[config.mk]
export PLATFORM = asap7
export DESIGN_NAME = encoder4to2_pending
export DESIGN_NICKNAME = d
export VERILOG_FILES = /design/src/rtl/encoder4to2_pending_pkg.sv /design/src/rtl/encoder4to2_pending_decoder2to4.sv /design/src/rtl/encoder4to2_pending_pri_enc4.sv /design/src/rtl/encoder4to2_pending.sv
export SDC_FILE = /design/constraint.sdc
export NUM_CORES = 1
export LEC_CHECK = 0
export BUFFER_PORTS_ARGS = -buffer_cell BUFx2_ASAP7_75t_R
export CAP_MARGIN = 20
export CORE_UTILIZATION = 50
export CORNER = TC
export CTS_BUF_LIST = BUFx4_ASAP7_75t_R BUFx8_ASAP7_75t_R
export DETAILED_ROUTE_END_ITERATION = 7
export PLACE_DENSITY = 0.85
export RECOVER_POWER = 25
export SKIP_LAST_GASP = 1
export SYNTH_ARGS = -nofsm -noshare
export SYNTH_HDL_FRONTEND = slang
export SYNTH_SLANG_ARGS = --single-unit
[constraint.sdc]
# times in ps, capacitances in fF
create_clock -name clk -period 605 [get_ports clk]
set_input_delay 30.25 -clock clk [delete_from_list [all_inputs] [get_ports clk]]
set_output_delay 30.25 -clock clk [all_outputs]
set_load 5 [all_outputs]
[src/rtl/encoder4to2_pending_pkg.sv]
// rtl/encoder4to2_pending_pkg.sv - shared state encodings and defaults for the pending encoder
package encoder4to2_pending_pkg;

    typedef enum logic {
        ST_IDLE = 1'b0,
        ST_HOLD = 1'b1
    } state_t;

    localparam int DROP_W_DEF = 8;

endpackage

[src/rtl/encoder4to2_pending_decoder2to4.sv]
// rtl/encoder4to2_pending_decoder2to4.sv - 2-to-4 one-hot line decoder with enable
module decoder2to4 (
    input  logic [1:0] sel,
    input  logic       en,
    output logic [3:0] onehot
);

    always_comb begin
        onehot = 4'b0000;
        if (en) onehot[sel] = 1'b1;
    end

endmodule

[src/rtl/encoder4to2_pending_pri_enc4.sv]
// rtl/encoder4to2_pending_pri_enc4.sv - combinational 4-input priority encoder, selectable order
module pri_enc4 #(
    parameter bit HIGH_WINS = 1'b1
) (
    input  logic [3:0] in,
    output logic [1:0] out,
    output logic       any
);

    always_comb begin
        out = 2'd0;
        any = |in;
        if (HIGH_WINS) begin
            if (in[3])      out = 2'd3;
            else if (in[2]) out = 2'd2;
            else if (in[1]) out = 2'd1;
            else            out = 2'd0;
        end else begin
            if (in[0])      out = 2'd0;
            else if (in[1]) out = 2'd1;
            else if (in[2]) out = 2'd2;
            else if (in[3]) out = 2'd3;
            else            out = 2'd0;
        end
    end

endmodule

[src/rtl/encoder4to2_pending.sv]
// rtl/encoder4to2_pending.sv - sticky request capture, masked priority selection, valid/ready index output
module encoder4to2_pending
    import encoder4to2_pending_pkg::*;
#(
    parameter bit HIGH_WINS = 1'b1,
    parameter int DROP_W    = DROP_W_DEF
) (
    input  logic              clk,
    input  logic              rst,
    input  logic [3:0]        req,
    input  logic [3:0]        mask,
    input  logic              ready,
    output logic              valid,
    output logic [1:0]        code,
    output logic [3:0]        pending,
    output logic              drop,
    output logic [DROP_W-1:0] drop_cnt
);

    state_t      state_q, state_d;
    logic [1:0]  code_d;
    logic        fire;
    logic [3:0]  clr;
    logic [3:0]  pending_d;
    logic [3:0]  eligible;
    logic [1:0]  sel;
    logic        sel_any;
    logic        drop_evt;

    assign fire = valid & ready;

    decoder2to4 u_clr_dec (
        .sel    (code),
        .en     (fire),
        .onehot (clr)
    );

    // req is ORed in after the clear so a re-arriving event on the acknowledged bit survives
    assign pending_d = (pending & ~clr) | req;
    assign eligible  = pending_d & ~mask;
    assign drop_evt  = |(req & pending & ~clr);

    pri_enc4 #(.HIGH_WINS(HIGH_WINS)) u_sel (
        .in  (eligible),
        .out (sel),
        .any (sel_any)
    );

    always_comb begin
        state_d = state_q;
        code_d  = code;
        case (state_q)
            ST_IDLE: begin
                if (sel_any) begin
                    code_d  = sel;
                    state_d = ST_HOLD;
                end
            end
            ST_HOLD: begin
                // held code only moves on a handshake, never on new arrivals or mask edits
                if (fire) begin
                    if (sel_any) code_d = sel;
                    else         state_d = ST_IDLE;
                end
            end
            default: state_d = ST_IDLE;
        endcase
    end

    assign valid = (state_q == ST_HOLD);

    always_ff @(posedge clk) begin
        if (rst) begin
            state_q  <= ST_IDLE;
            code     <= 2'd0;
            pending  <= 4'b0000;
            drop     <= 1'b0;
            drop_cnt <= '0;
        end else begin
            state_q <= state_d;
            code    <= code_d;
            pending <= pending_d;
            drop    <= drop_evt;
            if (drop_evt && (drop_cnt != {DROP_W{1'b1}}))
                drop_cnt <= drop_cnt + 1'b1;
        end
    end

endmodule
== Word-level counts from Yosys, hierarchy flattened ==
Index checks and enable logic that the tools add are counted.

* Flip-flop bits (word level): 16
* Latch bits: 0
* RAM bits: 0
* ROM bits: 0
* Output and inout bits: 16
* Word-level logic and storage cells: 35
* Memories: 0

* Add/sub/neg operators: 1
* $mul: 0
* Div/mod/pow operators: 0
* $lt $le $gt $ge: 2
* Equal/unequal tests: 2
* Shift operators: 0
* Muxes and demuxes: 12
* Bitwise operators: 9
* Reduce and logical (&&, ||, !) cells: 4

{| class="wikitable"
|+ Operators with widths
! kind !! number
|-
| 4-bit AND || 4
|-
| 8-bit by 1-bit adder with 8-bit output, second input constant || 1
|-
| 2-bit 2-to-1 mux || 4
|-
| 8-bit inequality test, second input constant || 1
|-
| 4-bit NOT || 2
|-
| 4-bit OR reduction || 2
|-
| 1-bit 2-to-1 mux || 4
|-
| 4-bit 2-to-1 mux || 1
|-
| 4-bit OR || 1
|-
| 2-bit case mux with 2 select lines || 1
|-
| 2-bit by 3-bit < comparator with 1-bit output, second input constant || 1
|-
| 1-bit demux with 2-bit select || 1
|-
| 2-bit by 1-bit >= comparator with 1-bit output, second input constant || 1
|-
| 1-bit logical AND || 2
|-
| 2-bit by 1-bit inequality test with 1-bit output, second input constant || 1
|-
| 1-bit case mux with 2 select lines || 1
|-
| 1-bit AND || 1
|-
| 1-bit NOT || 1
|}

== Longest topological paths before layout ==
Gate-level depths: netlist of the first run.

* Word-level depth: 15
* Gate-level depth with buffers: 7

== Hierarchy ==
A second synthesis of the first run with hierarchy kept.

* Cell total of the unflattened synthesis: 104
* Area, all modules: 12.597 um^2

{| class="wikitable"
|+ Modules (own cells, without submodules)
! module !! times used !! cells an instance !! area an instance (um^2)
|-
| encoder4to2_pending || 1 || 94 || 11.693
|-
| decoder2to4 || 1 || 6 || 0.510
|-
| pri_enc4 || 1 || 4 || 0.394
|}

== Worst setup path before layout of the first run ==
OpenSTA, ideal clock, no wires.

* Kind: flip-flop to flip-flop
* Start: register code[0]
* End: register drop_cnt[4]
* Library setup time: 20.1 ps
* Data arrival time: 254.3 ps
* Required time: 584.9 ps
* Slack: 330.6 ps
* Cell stages (with the launch flop): 8
* Path buffers: 1
* Cells stage by stage: DFFHQNx1 INVx2 AND4x1 OA33x2 AND3x4 BUFx12f OAI21x1 AND3x2

* Longest elaborated chain between the ends: 9

{| class="wikitable"
|+ RTL lines
! what !! RTL line !! text
|-
| from (decl) || encoder4to2_pending.sv:14 || <nowiki>output logic [1:0] code,</nowiki>
|-
| from (signal assigned) || encoder4to2_pending.sv:81 || <nowiki>code <= code_d;</nowiki>
|-
| 2-bit by 3-bit < comparator with 1-bit output (implied by the code) or 2-bit by 1-bit >= comparator with 1-bit output (tied branches) || encoder4to2_pending_decoder2to4.sv:10 || <nowiki>if (en) onehot[sel] = 1'b1;</nowiki>
|-
| 1-bit logical AND (implied by the code) || encoder4to2_pending_decoder2to4.sv:10 ||
|-
| 1-bit 2-to-1 mux (implied by the code) || encoder4to2_pending_decoder2to4.sv:10 ||
|-
| 1-bit demux with 2-bit select (*) || encoder4to2_pending_decoder2to4.sv:10 ||
|-
| 4-bit 2-to-1 mux (*) || encoder4to2_pending_decoder2to4.sv:10 ||
|-
| 4-bit NOT (*) || encoder4to2_pending.sv:41 || <nowiki>assign drop_evt = |(req & pending & ~clr);</nowiki>
|-
| 4-bit AND (*) || encoder4to2_pending.sv:41 ||
|-
| 4-bit OR reduction (*) || encoder4to2_pending.sv:41 ||
|-
| 1-bit logical AND (*) || encoder4to2_pending.sv:84 || <nowiki>if (drop_evt && (drop_cnt != {DROP_W{1'b1}}))</nowiki>
|-
| to (signal assigned) || encoder4to2_pending.sv:85 || <nowiki>drop_cnt <= drop_cnt + 1'b1;</nowiki>
|-
| to (decl) || encoder4to2_pending.sv:17 || <nowiki>output logic [DROP_W-1:0] drop_cnt</nowiki>
|}

Mark *: on every way between the ends. The rest lies on a longest branch, timed or not.
A chain may end at the register's enable or synchronous reset.

== Worst setup path in the final report of the first run ==
* Start: register state_q, in the netlist valid
* End: register drop_cnt[6]

* Longest elaborated chain between the ends: 6

{| class="wikitable"
|+ RTL lines
! what !! RTL line !! text
|-
| from (decl) || encoder4to2_pending.sv:20 || <nowiki>state_t state_q, state_d;</nowiki>
|-
| from (signal assigned) || encoder4to2_pending.sv:80 || <nowiki>state_q <= state_d;</nowiki>
|-
| 1-bit AND || encoder4to2_pending.sv:30 || <nowiki>assign fire = valid & ready;</nowiki>
|-
| 4-bit 2-to-1 mux || encoder4to2_pending_decoder2to4.sv:10 ||
|-
| 4-bit NOT || encoder4to2_pending.sv:41 ||
|-
| 4-bit AND || encoder4to2_pending.sv:41 ||
|-
| 4-bit OR reduction || encoder4to2_pending.sv:41 ||
|-
| 1-bit logical AND || encoder4to2_pending.sv:84 ||
|}

No other way between the ends.

==> results.md, run 1 <==
- Status: complete, no violations
- Detailed Route WL: 240 µm
- Number of global-route vias before repair: 999
- Syn avg cell area: 0.126 µm²
- 1st-iter DRT viols: 48
- Core Region: 24.9 µm²
- Crit-path max FO: 15
- Finish-stage setup viols: 0
- Port Buffers: 26
- RSZ-0062 raised after global routing: false
- Drt wl/cell: 1.41 µm
- Comb power frac: 24.1%
- Pin count of the biggest net entering global routing: 16
- TritonCTS clock tree: built
- Register area share after synthesis: 35.0%
- Syn. warnings: 1
- Syn Inst Count: 106
- Initial Util: 53.4%
- Post-route ant nets: 0
- Worst Tran Pin Value: 70.0 ps
- P_leak: 13.5 nW
- Dpl hpwl: 187 µm
- Filler instances: 145
- Crit Path Class: reg -> reg
- Max Clock Skew: 1.55 ps
- Post_cts resized: 0
- Sw frac: 30.1%
- CTS Sinks: 16
- IO Pins: 27
- Worst min path class: in -> reg
- Required @ worst endpoint: 652 ps
- Die H: 7.16 µm
- Fmax: 3490 MHz
- Max clock buf depth: 2
- Max-Cap Viols: 0
- Simple-Gate Fraction of Synth Area: 29.2%
- Grt ovf: 0
- Nets: 146
- Synth-to-Final Area Change: 23.0%
- Clock Pin Slew Worst Setup and Hold Paths: 20 ps
- Final Cycle Share: 47.4%
- Int Pwr: 0.0559 mW
- Final Wtd Congestion: 0.461
- Inserted Clock Buffers: 3
- Clock network power share: 30.9%
- Layout cell share with drive strength beyond 1: 41.8%
- Distinct cells, synth: 30
- Critical Path AT: 334 ps
- Die area: 51.3 µm²
- H-tree Lvls: 1
- Sequential share of power: 45.0%
- # rows: 18
- Gr usage total: 6.17%
- Mapped Area: 13.3 µm²
- Post-synthesis xor/xnor area fraction: 0%
- Final hold vios: 0
- Largest family of logic cells by synthesized area: simple AND/OR/NAND/NOR gates
- DR vias/cell: 6.19
- DRC: 0
- Root Driver: BUFx4
- Synthesized flop and latch total: 16
- P_sw: 0.0241 mW
- Worst Setup End Kind: register
- Slew Viols, Final: 0
- Post-synthesis compound-gate area fraction: 24.6%
- Final min period: 287 ps
- Die width: 7.16 µm
- VDD IR max: 2470 µV
- Most used DFF post-synth: DFFHQNx1
- Pwr/cell area: 4880 mW/mm²
- Global-route wire length before repair: 405 µm
- ANT cells: 0
- Async SR Flop Fraction: 0%
- Final setup TNS: 0 ps
- DRT Pass-1 Iters: 2
- Net Count, Synth: 117
- Overall power: 0.0800 mW
- Util after Layout: 65.7%
- Skew-Pair Late Insertion Delay: 50 ps
- Crit start category: register
- Slew HR: 78.1%
- Adder-Cell Fraction of Synth Area: 0%
- DR vias: 1,052
-- worst max-delay path: stages (launching register included) --
cell      delay, ps
DFFHQNx1         68
INVx1            29
AND4x1           29
OA33x2           41
AND3x4           42
OR3x1            39
OA211x2          34
-- layout by cell type, fill, tap and decap left out, types with 2 or more instances in the layout --
| master | netlist | layout |
|---|---|---|
| OR2x2 | 2 | 2 |
| AND3x1 | 3 | 3 |
| INVx1 | 19 | 20 |
| AOI21x1 | 4 | 4 |
| OR3x1 | 5 | 5 |
| OAI21x1 | 8 | 8 |
| OR5x2 | 2 | 2 |
| DFFHQNx1 | 16 | 16 |
| BUFx4 | 0 | 3 |
| OA21x2 | 7 | 7 |
| OA211x2 | 5 | 5 |
| OR5x1 | 2 | 2 |
| INVx2 | 3 | 3 |
| OR4x1 | 3 | 3 |
| AO21x1 | 2 | 2 |
| NAND3x1 | 2 | 2 |
| BUFx2 | 2 | 27 |
| AND4x1 | 3 | 3 |
| NOR2x1 | 6 | 6 |
-- repair_timing --
action	in CTS	in global routing
setup endpoints to repair	0	0
setup buffers	0	0
hold endpoints to repair	1	0
hold buffers	1	0
-- kinds of logic after synthesis --
| group | count (synthesis) |
|---|---|
| flops | 16 |
| compound gates | 29 |
| buf+inv | 26 |
| simple gates | 35 |
-- synthesized netlist by cell type, types with 3 or more instances --
cell	number	area, µm²
AND3x1	3	0.262
AND4x1	3	0.306
AOI21x1	4	0.467
DFFHQNx1	16	4.67
INVx1	19	0.831
INVx2	3	0.175
NOR2x1	6	0.525
OA211x2	5	0.583
OA21x2	7	0.714
OAI21x1	8	0.933
OR3x1	5	0.437
OR4x1	3	0.306
-- final timing paths --
path	cells past startpoint	endpoint	slack, ps	startpoint
worst max-delay path	6	drop_cnt[6]	318	valid
worst min-delay path	3	drop_cnt[7]	15	rst
worst max register to register	6	drop_cnt[6]	318	valid
worst min register to register	1	drop_cnt[7]	71	drop_cnt[7]
-- flip-flops by register name (all words and copies together) (netlist names) --
name / cells
drop: 1
code: 2
valid: 1
pending: 4
drop_cnt: 8
-- stage by stage --
step	cell area, µm²	hold slack (ps)	setup WS, ps	cells
5_1_grt	16.4	16.7	308	170
3_3_place_gp	15.9	54.4	329	165
4_1_cts	16.4	14.5	328	170
3_5_place_dp	15.9	55.0	325	165
2_1_floorplan	13.3	52.4	331	106
6_report	16.4	14.6	318	170
-- layout make-up --
cell class / instances / area (µm²) / area share (%)
clock buffer: 4 / 0.481 / 2.94
inverter: 23 / 1.05 / 6.41
multi-input combinational: 64 / 7.17 / 43.8
sequential: 16 / 4.67 / 28.5
tap: 36 / 1.05 / 6.41
timing repair buffer: 27 / 1.97 / 12.0
-- per-layer routing --
layer | vias to the layer above | GRT usage [%] | part of all wire, % | wire (µm)
M1 | 426 | - | - | -
M2 | 550 | 12.4 | 35 | 84
M3 | 58 | 11.9 | 48 | 114
M4 | 18 | 2.07 | 10 | 25
M5 | 0 | 3.89 | 6.7 | 16
M6 | 0 | 0 | 0 | 0
M7 | - | 0 | 0 | 0
-- power by group through the flow --
| stage | logic, mW | registers (mW) | clock network, mW |
|---|---|---|---|
| 6_report | 0.0193 | 0.0360 | 0.0247 |
| 5_1_grt | 0.0201 | 0.0362 | 0.0257 |
| 4_1_cts | 0.0194 | 0.0361 | 0.0247 |
| 3_5_place_dp | 0.0192 | 0.0373 | 0 |
| 3_3_place_gp | 0.0191 | 0.0372 | 0 |
| 2_1_floorplan | 0.0163 | 0.0370 | 0 |
(Power assumes the default switching activity.)
==> run 2, diff against run 1 <==
Settings changed: CORE_UTILIZATION 50 to 49, PLACE_DENSITY 0.85 to 0.86.
Clock period 605 ps to 250 ps, I/O delays scaled along.
==> run 2 against run 1 <==
Maximum frequency increased by 10%. Hold slack lost 12 ps. The run now ends with setup timing unresolved. Wire length grew 32%. Power grew to 2.7 times the previous value. Largest power group unchanged.
==> results.md, run 2 (synthesis gave the netlist of run 1 again) <==
- Die area: 52.0 µm² (+1.5%)
- Initial Util: 50.1% (-3.3 points)
- Util after Layout: 73.6% (+7.9 points)
- Crit Path Class: reg -> reg
- DRT Pass-1 Iters: 2 (unchanged)
- Crit start category: register
- Crit-path max FO: 6 (-9)
- Synth-to-Final Area Change: 46.9%
- Critical Path AT: 300 ps (-33 ps)
- ANT cells: 0 (unchanged)
- Global-route wire length before repair: 498 µm (+23%)
- Final Wtd Congestion: 0.494 (+7.1%)
- Slew Viols, Final: 0 (unchanged)
- Post_cts resized: 0 (unchanged)
- Finish-stage setup viols: 8 (+8)
- Pin count of the biggest net entering global routing: 12 (-4)
- Grt ovf: 0 (unchanged)
- Layout cell share with drive strength beyond 1: 54.4% (+13 points)
- Status: finished, violations left
- Nets: 181 (+24%)
- Fin cells: 207 (+22%)
- DR vias/cell: 5.91 (-4.5%)
- Max-Cap Viols: 0 (unchanged)
- Top Registers: drop_cnt x8, pending x4, code x2
- Most frequent cells in the layout: 31 x BUFx3, 29 x BUFx2, 19 x INVx1
- Max reg flops: 8 (unchanged)
- Inserted Clock Buffers: 3 (unchanged)
- CTS Sinks: 16 (unchanged)
- DR vias: 1,223 (+16%)
- Gr usage total: 7.70% (+1.5 points)
- Pwr/cell area: 10,900 mW/mm² (+120%)
- Worst Setup End Kind: register
- Port Buffers: 26 (unchanged)
- Worst min path class: in -> reg
- Post-route ant nets: 0 (unchanged)
- P_leak: 18.7 nW (+39%)
- # rows: 19 (+1)
- Max clock buf depth: 2 (unchanged)
- Fmax: 3840 MHz (+10%)
- Root Driver: BUFx4
- Die width: 7.21 µm (+0.73%)
- Skew-Pair Late Insertion Delay: 51 ps (about the same)
- Dpl hpwl: 216 µm (+15%)
- Crit-path max cell delay: 74 ps (+5 ps)
- Reg2reg setup slack: -10 ps (-328 ps)
- Overall power: 0.213 mW (+170%)
- RSZ-0062 raised after global routing: true
- Violated checks: setup timing
- 1st-iter DRT viols: 25 (-48%)
- Slowest cell on crit path: DFFHQNx1
- Area of the multi-input gates: 7.28 µm² (+1.4%)
- Final setup TNS: -53.9 ps (-53.9 ps)
- Cells after DPL: 188 (+14%)
- Max Clock Skew: 2.68 ps (+1.13 ps)
- Worst Tran Pin Value: 69.0 ps (-1.00 ps)
- H-tree Lvls: 1 (unchanged)
- VDD IR max: 6490 µV (+160%)
- Slew HR: 78.4% (+0.31 points)
- Worst setup margin: -10.1 ps (-328 ps)
- Crit-path cells: INVx2 -> BUFx3 -> OR5x1 -> AOI22x1 -> AO32x1 -> OR3x1 -> AND3x1
- Required @ worst endpoint: 290 ps (-362 ps)
- Number of global-route vias before repair: 1,123 (+12%)
- Reg with most FFs: drop_cnt
- Drt wl/cell: 1.53 µm (+8.1%)
- DRC: 0 (unchanged)
- Die H: 7.21 µm (+0.73%)
- Reg area: 4.67 µm² (unchanged)
- Filler instances: 115 (-21%)
- Final Cycle Share: 104% (+57 points)
- Core Region: 26.6 µm² (+6.7%)
- IO Pins: 27 (unchanged)
- TritonCTS clock tree: built
- Final hold vios: 0 (unchanged)
- Clock Pin Slew Worst Setup and Hold Paths: 20 ps (about the same)
- Most common cell after layout, fill and taps aside: BUFx3
- Detailed Route WL: 316 µm (+32%)
- Final min period: 260 ps (-26.5 ps)
## run 2: cell type report
cell class / instances / area share (%)
Tap cell: 38 / 5.66
Inverter: 23 / 5.51
Clock buffer: 4 / 2.46
Multi-Input combinational cell: 65 / 37.2
Sequential cell: 16 / 23.8
Timing Repair Buffer: 61 / 25.4
## run 2: what timing repair did
item | 4_1_cts | 5_1_grt
setup buffers | 8 | 3
gates cloned | 1 | 0
hold buffers | 3 | 0
endpoints found under the setup margin | 6 | 10
hold endpoints to repair | 5 | 0
pin swaps | 4 | 3
## run 2: critical path, delay by kind of cell, from the launching register on
family                 cells  cell delay (ps)
and+or+nand+nor            3               91
buffers and inverters      2               34
AOI/OAI and AO/OA          2               51
DFF                        1               74
## run 2: power breakdown
group          internal [mW]  leakage, nW  switching, mW
Clock                 0.0350        0.597         0.0243
Sequential            0.0810         3.59        0.00481
Combinational         0.0335         14.5         0.0344
Total                  0.149         18.7         0.0635
## run 2: final timing paths
kind | start | endpoint | cells after the start
min | req[3] | pending[3] | 3
min reg2reg | drop_cnt[7] | drop_cnt[7] | 1
max | code[0] | code[0] | 7
max reg2reg | code[0] | code[0] | 7
## run 2: through the flow
step                hold WS, ps  instance area (µm²)  worst slack [ps]
floorplan                  34.6                 13.3             -23.0
global placement           37.7                 17.8             -8.50
CTS                        3.55                 19.3             -7.26
finish                     3.13                 19.6             -10.1
detailed placement         37.8                 17.8             -14.5
global route               3.94                 19.6             -13.4
## run 2: per-layer routing
layer / wire length, µm / global-route usage, % / vias up
M1: - / - / 498
M2: 110 / 16.4 / 620
M3: 156 / 16.3 / 88
M4: 35 / 1.80 / 17
M5: 13 / 2.85 / 0
M6: 0 / 0 / 0
M7: 0 / 0 / -
